File: src/rtl/uart_frame_ctrl.sv
// ---------------------------------------------------------------------------
// uart_frame_ctrl
// Receive-side frame controller placed directly behind a UART receiver.
// Builds length-prefixed, checksummed command frames from the byte stream:
//     SYNC_BYTE, LEN, LEN payload bytes, CSUM
// CSUM is chosen so that (LEN + payload + CSUM) mod 256 == 0.
// A good payload is held in an internal buffer until the host acknowledges it.
//
// Ports
//   clk          in   system clock (same clock as the UART receiver)
//   reset        in   synchronous, active-high reset
//   rx_data      in   received byte, valid while rx_available = 1
//   rx_available in   single-cycle strobe: a new byte has arrived
//   rx_idle      in   level: the line has been idle long enough to time out
//   frame_valid  out  single-cycle pulse: a good frame is now held
//   frame_error  out  single-cycle pulse: frame discarded or byte dropped
//   err_code     out  error cause: 00 overrun, 01 length, 10 checksum, 11 timeout
//   frame_len    out  payload length of the held frame
//   rd_addr      in   buffer read index
//   rd_data      out  buffer[rd_addr], registered (one-cycle latency)
//   frame_ack    in   host has finished with the held frame
//   busy_hold    out  high while a good frame is held
// ---------------------------------------------------------------------------
module uart_frame_ctrl #(
    parameter int          MAX_LEN   = 16,
    parameter logic [7:0]  SYNC_BYTE = 8'hAA
) (
    input  logic                         clk,
    input  logic                         reset,
    input  logic [7:0]                   rx_data,
    input  logic                         rx_available,
    input  logic                         rx_idle,
    output logic                         frame_valid,
    output logic                         frame_error,
    output logic [1:0]                   err_code,
    output logic [$clog2(MAX_LEN+1)-1:0] frame_len,
    input  logic [$clog2(MAX_LEN)-1:0]   rd_addr,
    output logic [7:0]                   rd_data,
    input  logic                         frame_ack,
    output logic                         busy_hold
);

    localparam int LW = $clog2(MAX_LEN + 1);
    localparam int PW = $clog2(MAX_LEN);

    localparam logic [2:0] S_IDLE    = 3'd0;
    localparam logic [2:0] S_LEN     = 3'd1;
    localparam logic [2:0] S_PAYLOAD = 3'd2;
    localparam logic [2:0] S_CSUM    = 3'd3;
    localparam logic [2:0] S_HOLD    = 3'd4;

    localparam logic [1:0] E_OVERRUN = 2'b00;
    localparam logic [1:0] E_LENGTH  = 2'b01;
    localparam logic [1:0] E_CSUM    = 2'b10;
    localparam logic [1:0] E_TIMEOUT = 2'b11;

    localparam logic [8:0] MAX_LEN9 = 9'(MAX_LEN);

    logic [2:0]    r_state;
    logic [LW-1:0] r_len;
    logic [LW-1:0] r_cnt;
    logic [PW-1:0] r_ptr;
    logic [7:0]    r_acc;
    logic          r_frame_valid;
    logic          r_frame_error;
    logic [1:0]    r_err_code;
    logic [LW-1:0] r_frame_len;
    logic          r_busy_hold;
    logic [7:0]    r_rd_data;
    logic [7:0]    r_buf [MAX_LEN];

    logic [2:0]    w_next_state;
    logic          w_valid;
    logic          w_error;
    logic [1:0]    w_code;
    logic          w_wr_en;
    logic          w_len_load;
    logic [8:0]    w_byte9;
    logic [7:0]    w_sum;

    assign w_byte9 = {1'b0, rx_data};
    assign w_sum   = r_acc + rx_data;

    // Next-state, error and buffer-write decisions for the current cycle
    always_comb begin
        w_next_state = r_state;
        w_valid      = 1'b0;
        w_error      = 1'b0;
        w_code       = E_OVERRUN;
        w_wr_en      = 1'b0;
        w_len_load   = 1'b0;
        case (r_state)
            S_IDLE: begin
                if (rx_available && (rx_data == SYNC_BYTE)) begin
                    w_next_state = S_LEN;
                end else begin
                    w_next_state = S_IDLE;
                end
            end
            S_LEN: begin
                if (rx_available) begin
                    if ((rx_data == 8'h00) || (w_byte9 > MAX_LEN9)) begin
                        w_error      = 1'b1;
                        w_code       = E_LENGTH;
                        w_next_state = S_IDLE;
                    end else begin
                        w_len_load   = 1'b1;
                        w_next_state = S_PAYLOAD;
                    end
                end else if (rx_idle) begin
                    w_error      = 1'b1;
                    w_code       = E_TIMEOUT;
                    w_next_state = S_IDLE;
                end else begin
                    w_next_state = S_LEN;
                end
            end
            S_PAYLOAD: begin
                if (rx_available) begin
                    w_wr_en = 1'b1;
                    // r_cnt still holds the count before this byte
                    if (r_cnt == LW'(1)) begin
                        w_next_state = S_CSUM;
                    end else begin
                        w_next_state = S_PAYLOAD;
                    end
                end else if (rx_idle) begin
                    w_error      = 1'b1;
                    w_code       = E_TIMEOUT;
                    w_next_state = S_IDLE;
                end else begin
                    w_next_state = S_PAYLOAD;
                end
            end
            S_CSUM: begin
                if (rx_available) begin
                    if (w_sum == 8'h00) begin
                        w_valid      = 1'b1;
                        w_next_state = S_HOLD;
                    end else begin
                        w_error      = 1'b1;
                        w_code       = E_CSUM;
                        w_next_state = S_IDLE;
                    end
                end else if (rx_idle) begin
                    w_error      = 1'b1;
                    w_code       = E_TIMEOUT;
                    w_next_state = S_IDLE;
                end else begin
                    w_next_state = S_CSUM;
                end
            end
            S_HOLD: begin
                if (frame_ack) begin
                    // A byte arriving with the ack is judged under IDLE rules
                    if (rx_available && (rx_data == SYNC_BYTE)) begin
                        w_next_state = S_LEN;
                    end else begin
                        w_next_state = S_IDLE;
                    end
                end else if (rx_available) begin
                    w_error      = 1'b1;
                    w_code       = E_OVERRUN;
                    w_next_state = S_HOLD;
                end else begin
                    w_next_state = S_HOLD;
                end
            end
            default: begin
                w_next_state = S_IDLE;
            end
        endcase
    end

    // Control state, counters, accumulator and registered outputs
    always_ff @(posedge clk) begin
        if (reset) begin
            r_state       <= S_IDLE;
            r_len         <= '0;
            r_cnt         <= '0;
            r_ptr         <= '0;
            r_acc         <= 8'h00;
            r_frame_valid <= 1'b0;
            r_frame_error <= 1'b0;
            r_err_code    <= 2'b00;
            r_frame_len   <= '0;
            r_busy_hold   <= 1'b0;
            r_rd_data     <= 8'h00;
        end else begin
            r_state       <= w_next_state;
            r_frame_valid <= w_valid;
            r_frame_error <= w_error;
            r_err_code    <= w_error ? w_code : 2'b00;
            r_busy_hold   <= (w_next_state == S_HOLD);
            r_rd_data     <= r_buf[rd_addr];
            if (w_len_load) begin
                r_len <= w_byte9[LW-1:0];
                r_cnt <= w_byte9[LW-1:0];
                r_ptr <= '0;
                r_acc <= rx_data;
            end else if (w_wr_en) begin
                r_cnt <= r_cnt - LW'(1);
                r_ptr <= r_ptr + PW'(1);
                r_acc <= w_sum;
            end else begin
                r_cnt <= r_cnt;
                r_ptr <= r_ptr;
                r_acc <= r_acc;
            end
            if (w_valid) begin
                r_frame_len <= r_len;
            end else begin
                r_frame_len <= r_frame_len;
            end
        end
    end

    // Payload buffer; contents are deliberately not reset
    always_ff @(posedge clk) begin
        if (w_wr_en) begin
            r_buf[r_ptr] <= rx_data;
        end
    end

    assign frame_valid = r_frame_valid;
    assign frame_error = r_frame_error;
    assign err_code    = r_err_code;
    assign frame_len   = r_frame_len;
    assign busy_hold   = r_busy_hold;
    assign rd_data     = r_rd_data;

endmodule

File: config.mk
export PLATFORM = asap7
export DESIGN_NAME = uart_frame_ctrl
export DESIGN_NICKNAME = d
export VERILOG_FILES = /design/src/rtl/uart_frame_ctrl.sv
export SDC_FILE = /design/constraint.sdc
export NUM_CORES = 1
export LEC_CHECK = 0
export ABC_AREA = 1
export BUFFER_PORTS_ARGS = -buffer_cell BUFx2_ASAP7_75t_R
export CAP_MARGIN = 25
export CORE_MARGIN = 2.5
export CORE_UTILIZATION = 40
export CORNER = TC
export DETAILED_ROUTE_END_ITERATION = 10
export SLEW_MARGIN = 20
export SYNTH_ARGS = -nofsm -noshare
export SYNTH_HDL_FRONTEND = slang
export SYNTH_SLANG_ARGS = --single-unit
export TNS_END_PERCENT = 30
File: constraint.sdc
# times in ps, capacitances in fF
create_clock -name clk -period 706 [get_ports clk]
set_input_delay 70.6 -clock clk [delete_from_list [all_inputs] [get_ports clk]]
set_output_delay 70.6 -clock clk [all_outputs]
set_load 0.5 [all_outputs]
File: asap7_excerpts/config.mk
# From asap7/config.mk (excerpt)
# The design's config.mk overrides what is set with ?=.
export DONT_USE_CELLS          = *x1p*_ASAP7* *xp*_ASAP7*
export DONT_USE_CELLS          += SDF* ICG*
export IO_PLACER_H             ?= M4
export IO_PLACER_V             ?= M5
export PLACE_DENSITY ?= 0.60
export MIN_ROUTING_LAYER       ?= M2
export MIN_CLK_ROUTING_LAYER   ?= M4
export MAX_ROUTING_LAYER       ?= M7
File: asap7_excerpts/tech.lef
# From asap7/lef/asap7_tech_1x_201209.lef (excerpt)
LAYER M2
  TYPE ROUTING ;
  DIRECTION HORIZONTAL ;
  WIDTH 0.018 ;
  PITCH 0.045 0.036 ;
END M2
LAYER M3
  TYPE ROUTING ;
  DIRECTION VERTICAL ;
  PITCH 0.036 ;
  WIDTH 0.018 ;
END M3
LAYER M4
  TYPE ROUTING ;
  DIRECTION HORIZONTAL ;
  PITCH 0.048 ;
  WIDTH 0.024 ;
END M4
LAYER M5
  TYPE ROUTING ;
  DIRECTION VERTICAL ;
  PITCH 0.048 ;
  WIDTH 0.024 ;
END M5
LAYER M6
  TYPE ROUTING ;
  DIRECTION HORIZONTAL ;
  PITCH 0.064 ;
  WIDTH 0.032 ;
END M6
LAYER M7
  TYPE ROUTING ;
  DIRECTION VERTICAL ;
  PITCH 0.064 ;
  WIDTH 0.032 ;
  TYPE ROUTING ;
  DIRECTION VERTICAL ;
END M7
# From asap7/lef/asap7sc7p5t_28_R_1x_220121a.lef (excerpt)
SITE asap7sc7p5t
  CLASS CORE ;
  SIZE 0.054 BY 0.270 ;
END asap7sc7p5t
File: asap7_excerpts/setRC.tcl
# From asap7/setRC.tcl (excerpt)
# kohm/um and fF/um, for estimates until the routed wires are extracted.
set_layer_rc -layer M2 -resistance 4.62311E-02 -capacitance 1.84542E-01
set_layer_rc -layer M3 -resistance 3.63251E-02 -capacitance 1.53955E-01
set_layer_rc -layer M4 -resistance 2.03083E-02 -capacitance 1.89434E-01
set_layer_rc -layer M5 -resistance 1.93005E-02 -capacitance 1.71593E-01
set_layer_rc -layer M6 -resistance 1.18619E-02 -capacitance 1.76146E-01
set_layer_rc -layer M7 -resistance 1.25311E-02 -capacitance 1.47030E-01
set_wire_rc -signal -resistance 3.23151E-02 -capacitance 1.73323E-01
set_wire_rc -clock -resistance 5.13971E-02 -capacitance 1.44549E-01
File: asap7_excerpts/cells.lib
/* An excerpt, not the whole library; the values are those that the flow read. Cells: for some kinds
   of gate, the type with the most instances after synthesis of the first run. Some cells of the
   worst setup path after layout of the first run are included. Delay tables are given for some arcs
   of that path. Of an arc's conditions, only those that set its delay on the path are kept. The
   other tables are samples, cut to their first index points. Units and nominal conditions, the same
   in each file, are given once. Everything else is left out. */
/* asap7/lib/NLDM/asap7sc7p5t_AO_RVT_TT_nldm_211120.lib.gz */
library (asap7sc7p5t_AO_RVT_TT_nldm_211120) {
  delay_model : table_lookup;
  capacitive_load_unit (1,ff);
  leakage_power_unit : "1pW";
  time_unit : "1ps";
  voltage_unit : "1V";
  nom_temperature : 25;
  nom_voltage : 0.7;
  operating_conditions (PVT_0P7V_25C) {
    process : 1;
    temperature : 25;
    voltage : 0.7;
  }
  cell (AO21x1_ASAP7_75t_R) {
    area : 0.08748;
    leakage_power () {
      value : 121.333;
    }
    pin (Y) {
      direction : output;
      function : "(A1 * A2) + (B)";
    }
    pin (A1) {
      direction : input;
      capacitance : 0.556025;
      rise_capacitance : 0.556025;
      fall_capacitance : 0.547479;
    }
    pin (A2) {
      direction : input;
      capacitance : 0.57002;
      rise_capacitance : 0.57002;
      fall_capacitance : 0.56961;
    }
    pin (B) {
      direction : input;
      capacitance : 0.570737;
      rise_capacitance : 0.56451;
      fall_capacitance : 0.570737;
    }
  }
}
/* asap7/lib/NLDM/asap7sc7p5t_SEQ_RVT_TT_nldm_220123.lib */
library (asap7sc7p5t_SEQ_RVT_TT_nldm_220123) {
  power_lut_template (passive_power_template_7x1) {
    variable_1 : input_transition_time;
  }
  cell (DFFHQNx1_ASAP7_75t_R) {
    area : 0.2916;
    leakage_power () {
      value : 229.737;
    }
    pin (QN) {
      direction : output;
      function : "IQN";
    }
    pin (CLK) {
      direction : input;
      capacitance : 0.474736;
      rise_capacitance : 0.474467;
      fall_capacitance : 0.474736;
      internal_power () {
        when : "(!D * !QN)";
        fall_power (passive_power_template_7x1) {
          index_1 ("5, 10, 20");
          values ( \
            "0.573837, 0.570405, 0.564506" \
          );
        }
      }
    }
    pin (D) {
      direction : input;
      capacitance : 0.558822;
      rise_capacitance : 0.558822;
      fall_capacitance : 0.555706;
    }
    ff (IQN,IQNN) {
      clocked_on : "CLK";
      next_state : "!D";
    }
  }
}
/* asap7/lib/NLDM/asap7sc7p5t_SIMPLE_RVT_TT_nldm_211120.lib.gz */
library (asap7sc7p5t_SIMPLE_RVT_TT_nldm_211120) {
  lu_table_template (delay_template_7x7_x1) {
    variable_1 : input_net_transition;
    variable_2 : total_output_net_capacitance;
  }
  cell (FAx1_ASAP7_75t_R) {
    area : 0.20412;
    pin (CON) {
      direction : output;
      function : "(!A * !B) + (!A * !CI) + (!B * !CI)";
    }
    pin (SN) {
      direction : output;
      function : "(A * B * !CI) + (A * !B * CI) + (!A * B * CI) + (!A * !B * !CI)";
      timing () {
        related_pin : "CON";
        timing_sense : negative_unate;
        timing_type : combinational_fall;
        when : "(A * B * !CI)";
        cell_fall (delay_template_7x7_x1) {
          index_1 ("5, 10, 20, 40, 80, 160, 320");
          index_2 ("0.72, 1.44, 2.88, 5.76, 11.52, 23.04, 46.08");
          values ( \
            "9.12427, 12.398, 18.7909, 31.5272, 56.9556, 107.771, 209.391", \
            "10.8285, 14.1095, 20.6066, 33.3658, 58.81, 109.612, 211.192", \
            "14.0135, 17.6039, 24.0146, 36.8151, 62.3052, 113.18, 214.715", \
            "18.2866, 23.1746, 31.0126, 44.0089, 69.345, 120.212, 221.661", \
            "23.8213, 30.5483, 41.0534, 57.5739, 83.5708, 133.98, 235.823", \
            "30.8099, 39.9598, 54.6252, 76.8691, 110.184, 161.981, 263.522", \
            "39.1439, 51.6344, 71.6335, 102.424, 148.252, 215.907, 320.89" \
          );
        }
      }
    }
    pin (A) {
      direction : input;
      capacitance : 1.82696;
      rise_capacitance : 1.82329;
      fall_capacitance : 1.82696;
    }
    pin (B) {
      direction : input;
      capacitance : 1.99671;
      rise_capacitance : 1.99586;
      fall_capacitance : 1.99671;
    }
    pin (CI) {
      direction : input;
      capacitance : 1.49446;
      rise_capacitance : 1.4923;
      fall_capacitance : 1.49446;
    }
  }
  cell (NOR2x1_ASAP7_75t_R) {
    area : 0.08748;
    leakage_power () {
      value : 82.0628;
    }
    pin (Y) {
      direction : output;
      function : "(!A * !B)";
      timing () {
        related_pin : "B";
        timing_sense : negative_unate;
        timing_type : combinational;
        cell_fall (delay_template_7x7_x1) {
          index_1 ("5, 10, 20, 40, 80, 160, 320");
          index_2 ("0.72, 1.44, 2.88, 5.76, 11.52, 23.04, 46.08");
          values ( \
            "7.43746, 9.9339, 14.7059, 24.0768, 42.7838, 80.1094, 154.764", \
            "9.06089, 11.5417, 16.4448, 25.7787, 44.5342, 81.8424, 156.466", \
            "11.6821, 14.8341, 19.867, 29.299, 48.0189, 85.2409, 159.968", \
            "15.2783, 19.5744, 26.2043, 36.3938, 55.0684, 92.5107, 166.811", \
            "20.1884, 25.9605, 35.1044, 48.7026, 69.7167, 107.044, 181.205", \
            "26.9752, 34.8514, 47.2917, 66.0905, 94.0984, 135.964, 210.14", \
            "36.3657, 47.0843, 63.6853, 89.4632, 127.108, 184.665, 268.804" \
          );
        }
      }
    }
    pin (A) {
      direction : input;
      capacitance : 1.00136;
      rise_capacitance : 0.963743;
      fall_capacitance : 1.00136;
    }
    pin (B) {
      direction : input;
      capacitance : 1.01718;
      rise_capacitance : 1.01718;
      fall_capacitance : 1.01471;
    }
  }
}
Use of the excerpt's cells after synthesis of the first run

Cells by type:

| cell             | count | area (µm²) |
|---|---|---|
| AO21x1           | 307   | 26.856 |
| DFFHQNx1         | 170   | 49.572 |
| NOR2x1           | 155   | 13.559 |
| FAx1             | 1     | 0.204 |
| other types (31) | 340   | 32.338 |
| all cells        | 973   | 122.530 |

Worst setup path after layout of the first run, arc by arc

Extracted parasitics: loads include the wires, and delays are computed at the effective capacitance, not at the whole load.

Path type: reg2reg
Clock arrival at the launching flip-flop: 85.8 ps

Arc by arc:

| cell     | arc       | edges        | wire delay to the input (ps) | slew at the input (ps) | fanout | output load (fF) | arc delay (ps) |
|---|---|---|---|---|---|---|---|
| DFFHQNx1 | CLK to QN | rise to rise | 0.0                          | 19.1                   | 3      | 3.21             | 65.8 |
| INVx1    | A to Y    | rise to fall | 0.2                          | 40.5                   | 4      | 5.68             | 34.7 |
| FAx1     | B to CON  | fall to rise | 0.4                          | 46.2                   | 3      | 3.03             | 52.0 |
| FAx1     | CON to SN | rise to fall | 0.0                          | 78.4                   | 2      | 1.73             | 32.3 |
| NAND2x1  | B to Y    | fall to rise | 0.1                          | 57.9                   | 1      | 0.99             | 22.7 |
| NOR2x1   | A to Y    | rise to fall | 0.0                          | 24.0                   | 1      | 0.89             | 15.2 |
| INVx1    | A to Y    | fall to rise | 0.1                          | 14.7                   | 1      | 1.26             | 12.5 |
| AOI21x1  | B to Y    | rise to fall | 0.1                          | 15.2                   | 2      | 1.98             | 13.3 |
| INVx1    | A to Y    | fall to rise | 0.1                          | 25.4                   | 1      | 1.19             | 15.3 |
| AOI21x1  | B to Y    | rise to fall | 0.1                          | 17.3                   | 1      | 1.03             | 11.1 |
| NAND2x1  | B to Y    | fall to rise | 0.1                          | 14.8                   | 1      | 1.21             | 13.8 |
| NOR2x1   | B to Y    | rise to fall | 0.1                          | 18.2                   | 2      | 2.58             | 18.0 |
| NAND2x1  | B to Y    | fall to rise | 0.5                          | 24.0                   | 5      | 5.65             | 34.7 |
| OAI21x1  | A2 to Y   | rise to fall | 1.2                          | 58.2                   | 1      | 1.23             | 18.1 |
| AOI21x1  | A1 to Y   | fall to rise | 0.1                          | 21.4                   | 1      | 0.64             | 13.0 |

Arrival: 461.4 ps
Data required time: 774.6 ps
Path slack: 313.2 ps

==> metrics.txt, run 1 <==
status finished, final reports clean; Clk pin slew, worst setup/hold paths 19 ps; Root Driver BUFx4; PostCTS Resize Cnt 0; first-pass GRT wire length 3.80 mm; TritonCTS clock tree done; RSZ-0062 raised after global routing false; die width 22.5 um; LEAKAGE 114 nW; hold_ws 17.0 ps; post-synthesis simple-gate area fraction 0.191; adder-cell area share of the yosys netlist 0.00167; Slew Limit Headroom 0.436; hold_buf cts 0; worst setup path endpoint frame_len[0]; maxcap violations 0; Setup violations, final 0; Clock Path Buffers 2; Cell Rows 64; Final TNS setup 0 ps; post-CTS setup buffers 0; final net count 970; synth cell count leaders AO21x1, DFFHQNx1, NOR2x1; DP HPWL 1.60 mm; Fin. Hold Viols 0; clk sinks 170; internal power 0.000435 W; Max VDD drop 0.00203 V; Max FO, Critical Path 5; FF-to-FF Start r_acc[1]; max frequency 2550 MHz; CP Launch Type flop; vias in the first global route 6935; top cells by area, synth DFFHQNx1, AO21x1, NOR2x1; switching power total 0.000161 W; pwr/cell area 4610 nW/um^2; worst-path cell chain INVx1 > FAx1 > NAND2x1 > NOR2x1 > INVx1 > AOI21x1 > INVx1 > AOI21x1 > NAND2x1 > NOR2x1 > NAND2x1 > OAI21x1 > AOI21x1; initial drt markers 129; wire per inst 2.27 um; Die Footprint 506 um^2; FF-to-FF End frame_len[0]; Worst Setup End Kind flop; CTS Buf Count 17; Critical Path RT 775 ps; Sw Ratio 0.270; Port Buffers 34; drt first pass iters 3; R2R cell count 13; largest family of logic cells by synthesized area compound AO/OA/AOI/OAI gates; Critical-path top delay cell FAx1; ys async rst share 0; total number of vias 7863; cell area after synthesis 123 um^2; most frequent cell after synthesis AO21x1; Comb pwr share 0.075; H-tree depth 4; top-area cell type share of the netlist area 0.405; CORE AREA 301 um^2; Syn-to-layout area delta 5.61%; reg-to-reg slack, setup 313 ps; Syn Nets 991; Worst Skew 6.93 ps; Seq/Total Area, Yosys 0.405; drc violations 0; top_reg_cell synth DFFHQNx1; Clk network pwr share 0.444; n_diodes 0; Syn. warnings 1; sequential cell fraction of total power 0.481; final antenna-violating net count 0; Avg Cell Area, Syn 0.126 um^2; Syn Inst Count 973; Worst Path Arrival 461 ps; compound-cell area share of the yosys netlist 0.291; slew at the pin closest to its max-slew limit 181 ps; Routed WL 2.48 mm; Yosys top cell by area DFFHQNx1; XOR/XNOR Fraction of Synth Area 0.0236; grt ovf 0; fin crit share 0.556; share of layout cells above drive strength 1 0.145; GP Congestion 0.532; #FFs+latches synth 170; I/O pin cnt 35; total track usage 0.0586; Starting Density 0.407; largest net degree at the start of global routing 65; worst hold stages 4; slowest cell delay on critical path 84 ps; Synth cell types 35; Final Max Tran Viols 0; DR vias/cell 7.19; minimum clock period 393 ps; worst hold path class input port to flop; crit path kind flop to flop; die height 22.5 um; Critical Path Start r_acc[1]; clock latency at the later pin of the worst-skew pair 88 ps
power groups by stage:
stage	Sequential (W)	Combinational (W)	Clock, W
3_5_place_dp	0.000297	0.0000441	0
2_1_floorplan	0.000297	0.0000372	0
3_3_place_gp	0.000298	0.0000439	0
6_report	0.000287	0.0000450	0.000265
4_1_cts	0.000287	0.0000442	0.000267
5_1_grt	0.000286	0.0000475	0.000276
critical path, delay by kind of cell, from the launching register on:
family / cells / cell delay [ps]
AND/OR/NAND/NOR: 5 / 104
adder cells (fa/ha/maj): 1 / 84
flip-flops: 1 / 66
buffers and inverters: 3 / 62
AO/OA/AOI/OAI: 4 / 56
worst min path at each step:
| stage | from | endpoint |
|---|---|---|
| 2_1_floorplan | r_len[1] | r_len[1] |
| 3_3_place_gp | r_len[3] | r_len[3] |
| 3_5_place_dp | r_len[3] | r_len[3] |
| 4_1_cts | frame_ack | r_state[2] |
| 5_1_grt | frame_ack | r_state[2] |
| 6_report | frame_ack | r_state[2] |
logic make-up (layout without fill, tap and decap cells):
kind of cell / Yosys count / in the layout
buffers and inverters: 151 / 143
DFF: 170 / 170
adders and majority gates: 1 / 1
AOI/OAI and AO/OA: 382 / 382
and+or+nand+nor: 251 / 251
xor gates and xnor gates: 18 / 18
cells in the final DEF, fill, tap and decap left out, types with 16 or more instances in the layout:
| master | Yosys | routed |
|---|---|---|
| AO21x1 | 307 | 307 |
| DFFHQNx1 | 170 | 170 |
| NOR2x1 | 155 | 155 |
| INVx1 | 68 | 67 |
| BUFx2 | 45 | 34 |
| AOI21x1 | 30 | 30 |
| AND3x1 | 24 | 24 |
| NAND2x1 | 24 | 24 |
| OAI21x1 | 16 | 16 |
| BUFx10 | 0 | 16 |
layer usage:
| metal | vias up | wire, um | GRT usage |
|---|---|---|---|
| M7 | - | 0 | 0 |
| M6 | 0 | 0 | 0 |
| M5 | 0 | 52 | 0.0128 |
| M4 | 37 | 152 | 0.0131 |
| M3 | 328 | 1150 | 0.112 |
| M2 | 4314 | 1120 | 0.146 |
| M1 | 3184 | - | - |
final cells by class:
type,count,area [um^2]
fillers,1486,172
repair buffers,39,3.50
inverters,72,3.24
flip-flops and latches,170,49.6
clock buffers,19,3.92
well taps,128,3.73
clock inverters,13,3.21
multi-input cells,652,62.2
through the flow:
| stage | power, W | std cells | instance area [um^2] | worst slack, ps | util |
|---|---|---|---|---|---|
| 2_1_floorplan | 0.000335 | 973 | 123 | 348 | - |
| 3_3_place_gp | 0.000342 | 1057 | 121 | 262 | 0.403 |
| 3_5_place_dp | 0.000342 | 1057 | 121 | 256 | 0.403 |
| 4_1_cts | 0.000598 | 1089 | 128 | 313 | 0.426 |
| 5_1_grt | 0.000610 | 1093 | 129 | 293 | 0.429 |
| 6_report | 0.000596 | 1093 | 129 | 313 | 0.429 |
flip-flops by register name, summed over array words and instances, names as in the netlist:
| register | cells |
|---|---|
| rd_data | 8 |
| frame_valid | 1 |
| r_cnt | 5 |
| r_state | 3 |
| frame_len | 5 |
| r_buf | 128 |
| r_acc | 8 |
| frame_error | 1 |
| r_ptr | 4 |
| err_code | 2 |
| r_len | 5 |
No activity file was read; power rests on OpenSTA's default activity.
==> inputs of run 2 (changes only) <==
==> constraint.sdc (replaced) <==
# times in ps, capacitances in fF
create_clock -name clk -period 350 [get_ports clk]
set_input_delay 35 -clock clk [delete_from_list [all_inputs] [get_ports clk]]
set_output_delay 35 -clock clk [all_outputs]
set_load 0.5 [all_outputs]
==> run 2 against run 1 <==
Effect of this change:
- hold slack worse by 10 ps
- sequential share of layout area down 0.76 points
- power up 100%
- cell area up 2.0%
- sequential cell count unchanged
- first-iteration DRC count up 33%
- sequential power up 100%
- non-clock buffer count up 41
- clock-buffer cell count up 1
- die area unchanged
- clock power up 100%
- setup slack worse by 300 ps
- critical path type unchanged
==> metrics.txt, run 2 (synthesized netlist as in run 1, its figures left out) <==
final antenna-violating net count 0 (unchanged); Final Non-Filler Cells 1134 (+3.8%); grt ovf 0 (unchanged); CP bufs+invs 3 (unchanged); fin crit share 0.966 (+0.409); Die Footprint 506 um^2 (unchanged); internal power 0.000894 W (+110%); crit path kind flop to flop; Placed Cells 1094 (+3.5%); Critical Path RT 420 ps (-354 ps); Routed WL 2.47 mm (-0.32%); sequential cell fraction of total power 0.480 (about the same); switching power total 0.000312 W (+94%); total number of vias 7928 (+0.83%); Slew Limit Headroom 0.541 (+0.105); Worst Setup End Kind flop; minimum clock period 338 ps (-54.7 ps); clock latency at the later pin of the worst-skew pair 87 ps (about the same); Comb pwr share 0.078 (+0.003); I/O pin cnt 35 (unchanged); Max FO, Critical Path 5 (unchanged); Final Max Tran Viols 0 (unchanged); Setup violations, final 0 (unchanged); Sw Ratio 0.259 (-0.0110); LEAKAGE 120 nW (+4.7%); Root Driver BUFx4; die width 22.5 um (unchanged); CP Launch Type flop; wire per inst 2.18 um (-3.9%); total track usage 0.0590 (+0.000396); first-pass GRT wire length 3.82 mm (+0.63%); slowest cell delay on critical path 59 ps (-26 ps); slew at the pin closest to its max-slew limit 147 ps (-33.6 ps); max frequency 2960 MHz (+16%); Clk network pwr share 0.442 (-0.002); CTS Buf Count 17 (unchanged); commonest non-fill, non-tap cells in the layout AO21x1, DFFHQNx1, NOR2x1, INVx1, BUFx2; largest net degree at the start of global routing 65 (unchanged); Max VDD drop 0.00299 V (+47%); Util after Layout 0.438 (+0.00866); Port Buffers 34 (unchanged); n_diodes 0 (unchanged); Syn-to-layout area delta 7.73%; fillers 1507 (+1.4%); status finished, final reports clean; Top reg by flops r_buf; Cell Rows 64 (unchanged); initial drt markers 172 (+33%); commonest non-fill, non-tap cell in the layout AO21x1; Worst Skew 6.85 ps (-0.0839 ps); Critical-path top delay cell DFFHQNx1; maxcap violations 0 (unchanged); Clk pin slew, worst setup/hold paths 18 ps (-2 ps); DP HPWL 1.61 mm (+0.70%); CORE AREA 301 um^2 (unchanged); DR vias/cell 6.99 (-2.8%); Fin. Hold Viols 0 (unchanged); final net count 1011 (+4.2%); share of layout cells above drive strength 1 0.182 (+0.0368); worst-path cell chain NOR2x1 > FAx1 > BUFx3 > NAND2x1 > NOR2x1 > INVx1 > AOI21x1 > INVx1 > AOI21x1 > NAND2x1 > NOR2x1 > NAND2x2 > OAI21x1 > AOI21x1; vias in the first global route 7279 (+5.0%); drc violations 0 (unchanged); Worst Path Arrival 408 ps (-53 ps); worst hold path class input port to flop; GP Congestion 0.546 (+2.6%); TritonCTS clock tree done; pwr/cell area 9140 nW/um^2 (+98%); die height 22.5 um (unchanged); Starting Density 0.407 (unchanged); clk sinks 170 (unchanged); H-tree depth 4 (unchanged); CP delay by family, top simple AND/OR/NAND/NOR gates; Final TNS setup 0 ps (unchanged); drt first pass iters 4 (+1); max FFs per register 128 (unchanged); Clock Path Buffers 2 (unchanged)
## run 2: what timing repair did
item | CTS | global route
endpoints found under the hold margin | 21 | 0
endpoints found under the setup margin | 0 | 7
gates resized for setup | 0 | 1
hold buffers | 8 | 0
setup buffers | 0 | 1
## run 2: tightest hold or removal path: cells and delay by family
kind	cells	cell delay [ps]
AO/OA/AOI/OAI	2	30
buffers and inverters	2	41
## run 2: area by class of cell
| class | instances | area [um^2] | area share |
|---|---|---|---|
| Clock buffer | 20 | 4.21 | 0.0319 |
| Sequential cell | 170 | 49.6 | 0.376 |
| Timing Repair Buffer | 80 | 6.50 | 0.0493 |
| Inverter | 72 | 3.25 | 0.0246 |
| Multi-Input combinational cell | 652 | 62.3 | 0.472 |
| Tap cell | 128 | 3.73 | 0.0283 |
| Clock inverter | 12 | 2.45 | 0.0186 |
## run 2: power by group through the flow
stage	Combinational (W)	Sequential, W	Clock (W)
2_1_floorplan	0.0000751	0.000600	0
3_3_place_gp	0.0000933	0.000600	0
3_5_place_dp	0.0000931	0.000600	0
4_1_cts	0.0000948	0.000579	0.000538
5_1_grt	0.0000994	0.000578	0.000555
6_report	0.0000942	0.000579	0.000534
## run 2: metrics by stage
step           hold slack (ps)  power [W]  cell area, um^2  worst slack [ps]
2_1_floorplan             49.9   0.000675              123              4.64
3_3_place_gp              51.5   0.000693              125              5.07
3_5_place_dp              51.8   0.000693              125             -1.06
4_1_cts                   3.40    0.00121              132              6.39
5_1_grt                   2.58    0.00123              132             -4.22
6_report                  6.88    0.00121              132              12.0
## run 2: worst paths after layout
check	startpoint	slack [ps]	depth (start not counted)	endpoint
min reg2reg	r_len[1]	52	1	r_len[1]
min	rd_addr[3]	7	4	rd_data[7]
max reg2reg	r_acc[0]	12	14	frame_len[2]
max	r_acc[0]	12	14	frame_len[2]
## run 2: metal layers
layer	part of all wire	up-vias	GRT usage	wire, um
M1	-	3266	-	-
M2	0.45	4331	0.144	1100
M3	0.48	290	0.115	1190
M4	0.056	41	0.0143	138
M5	0.016	0	0.0130	40
M6	0	0	0	0
M7	0	-	0	0
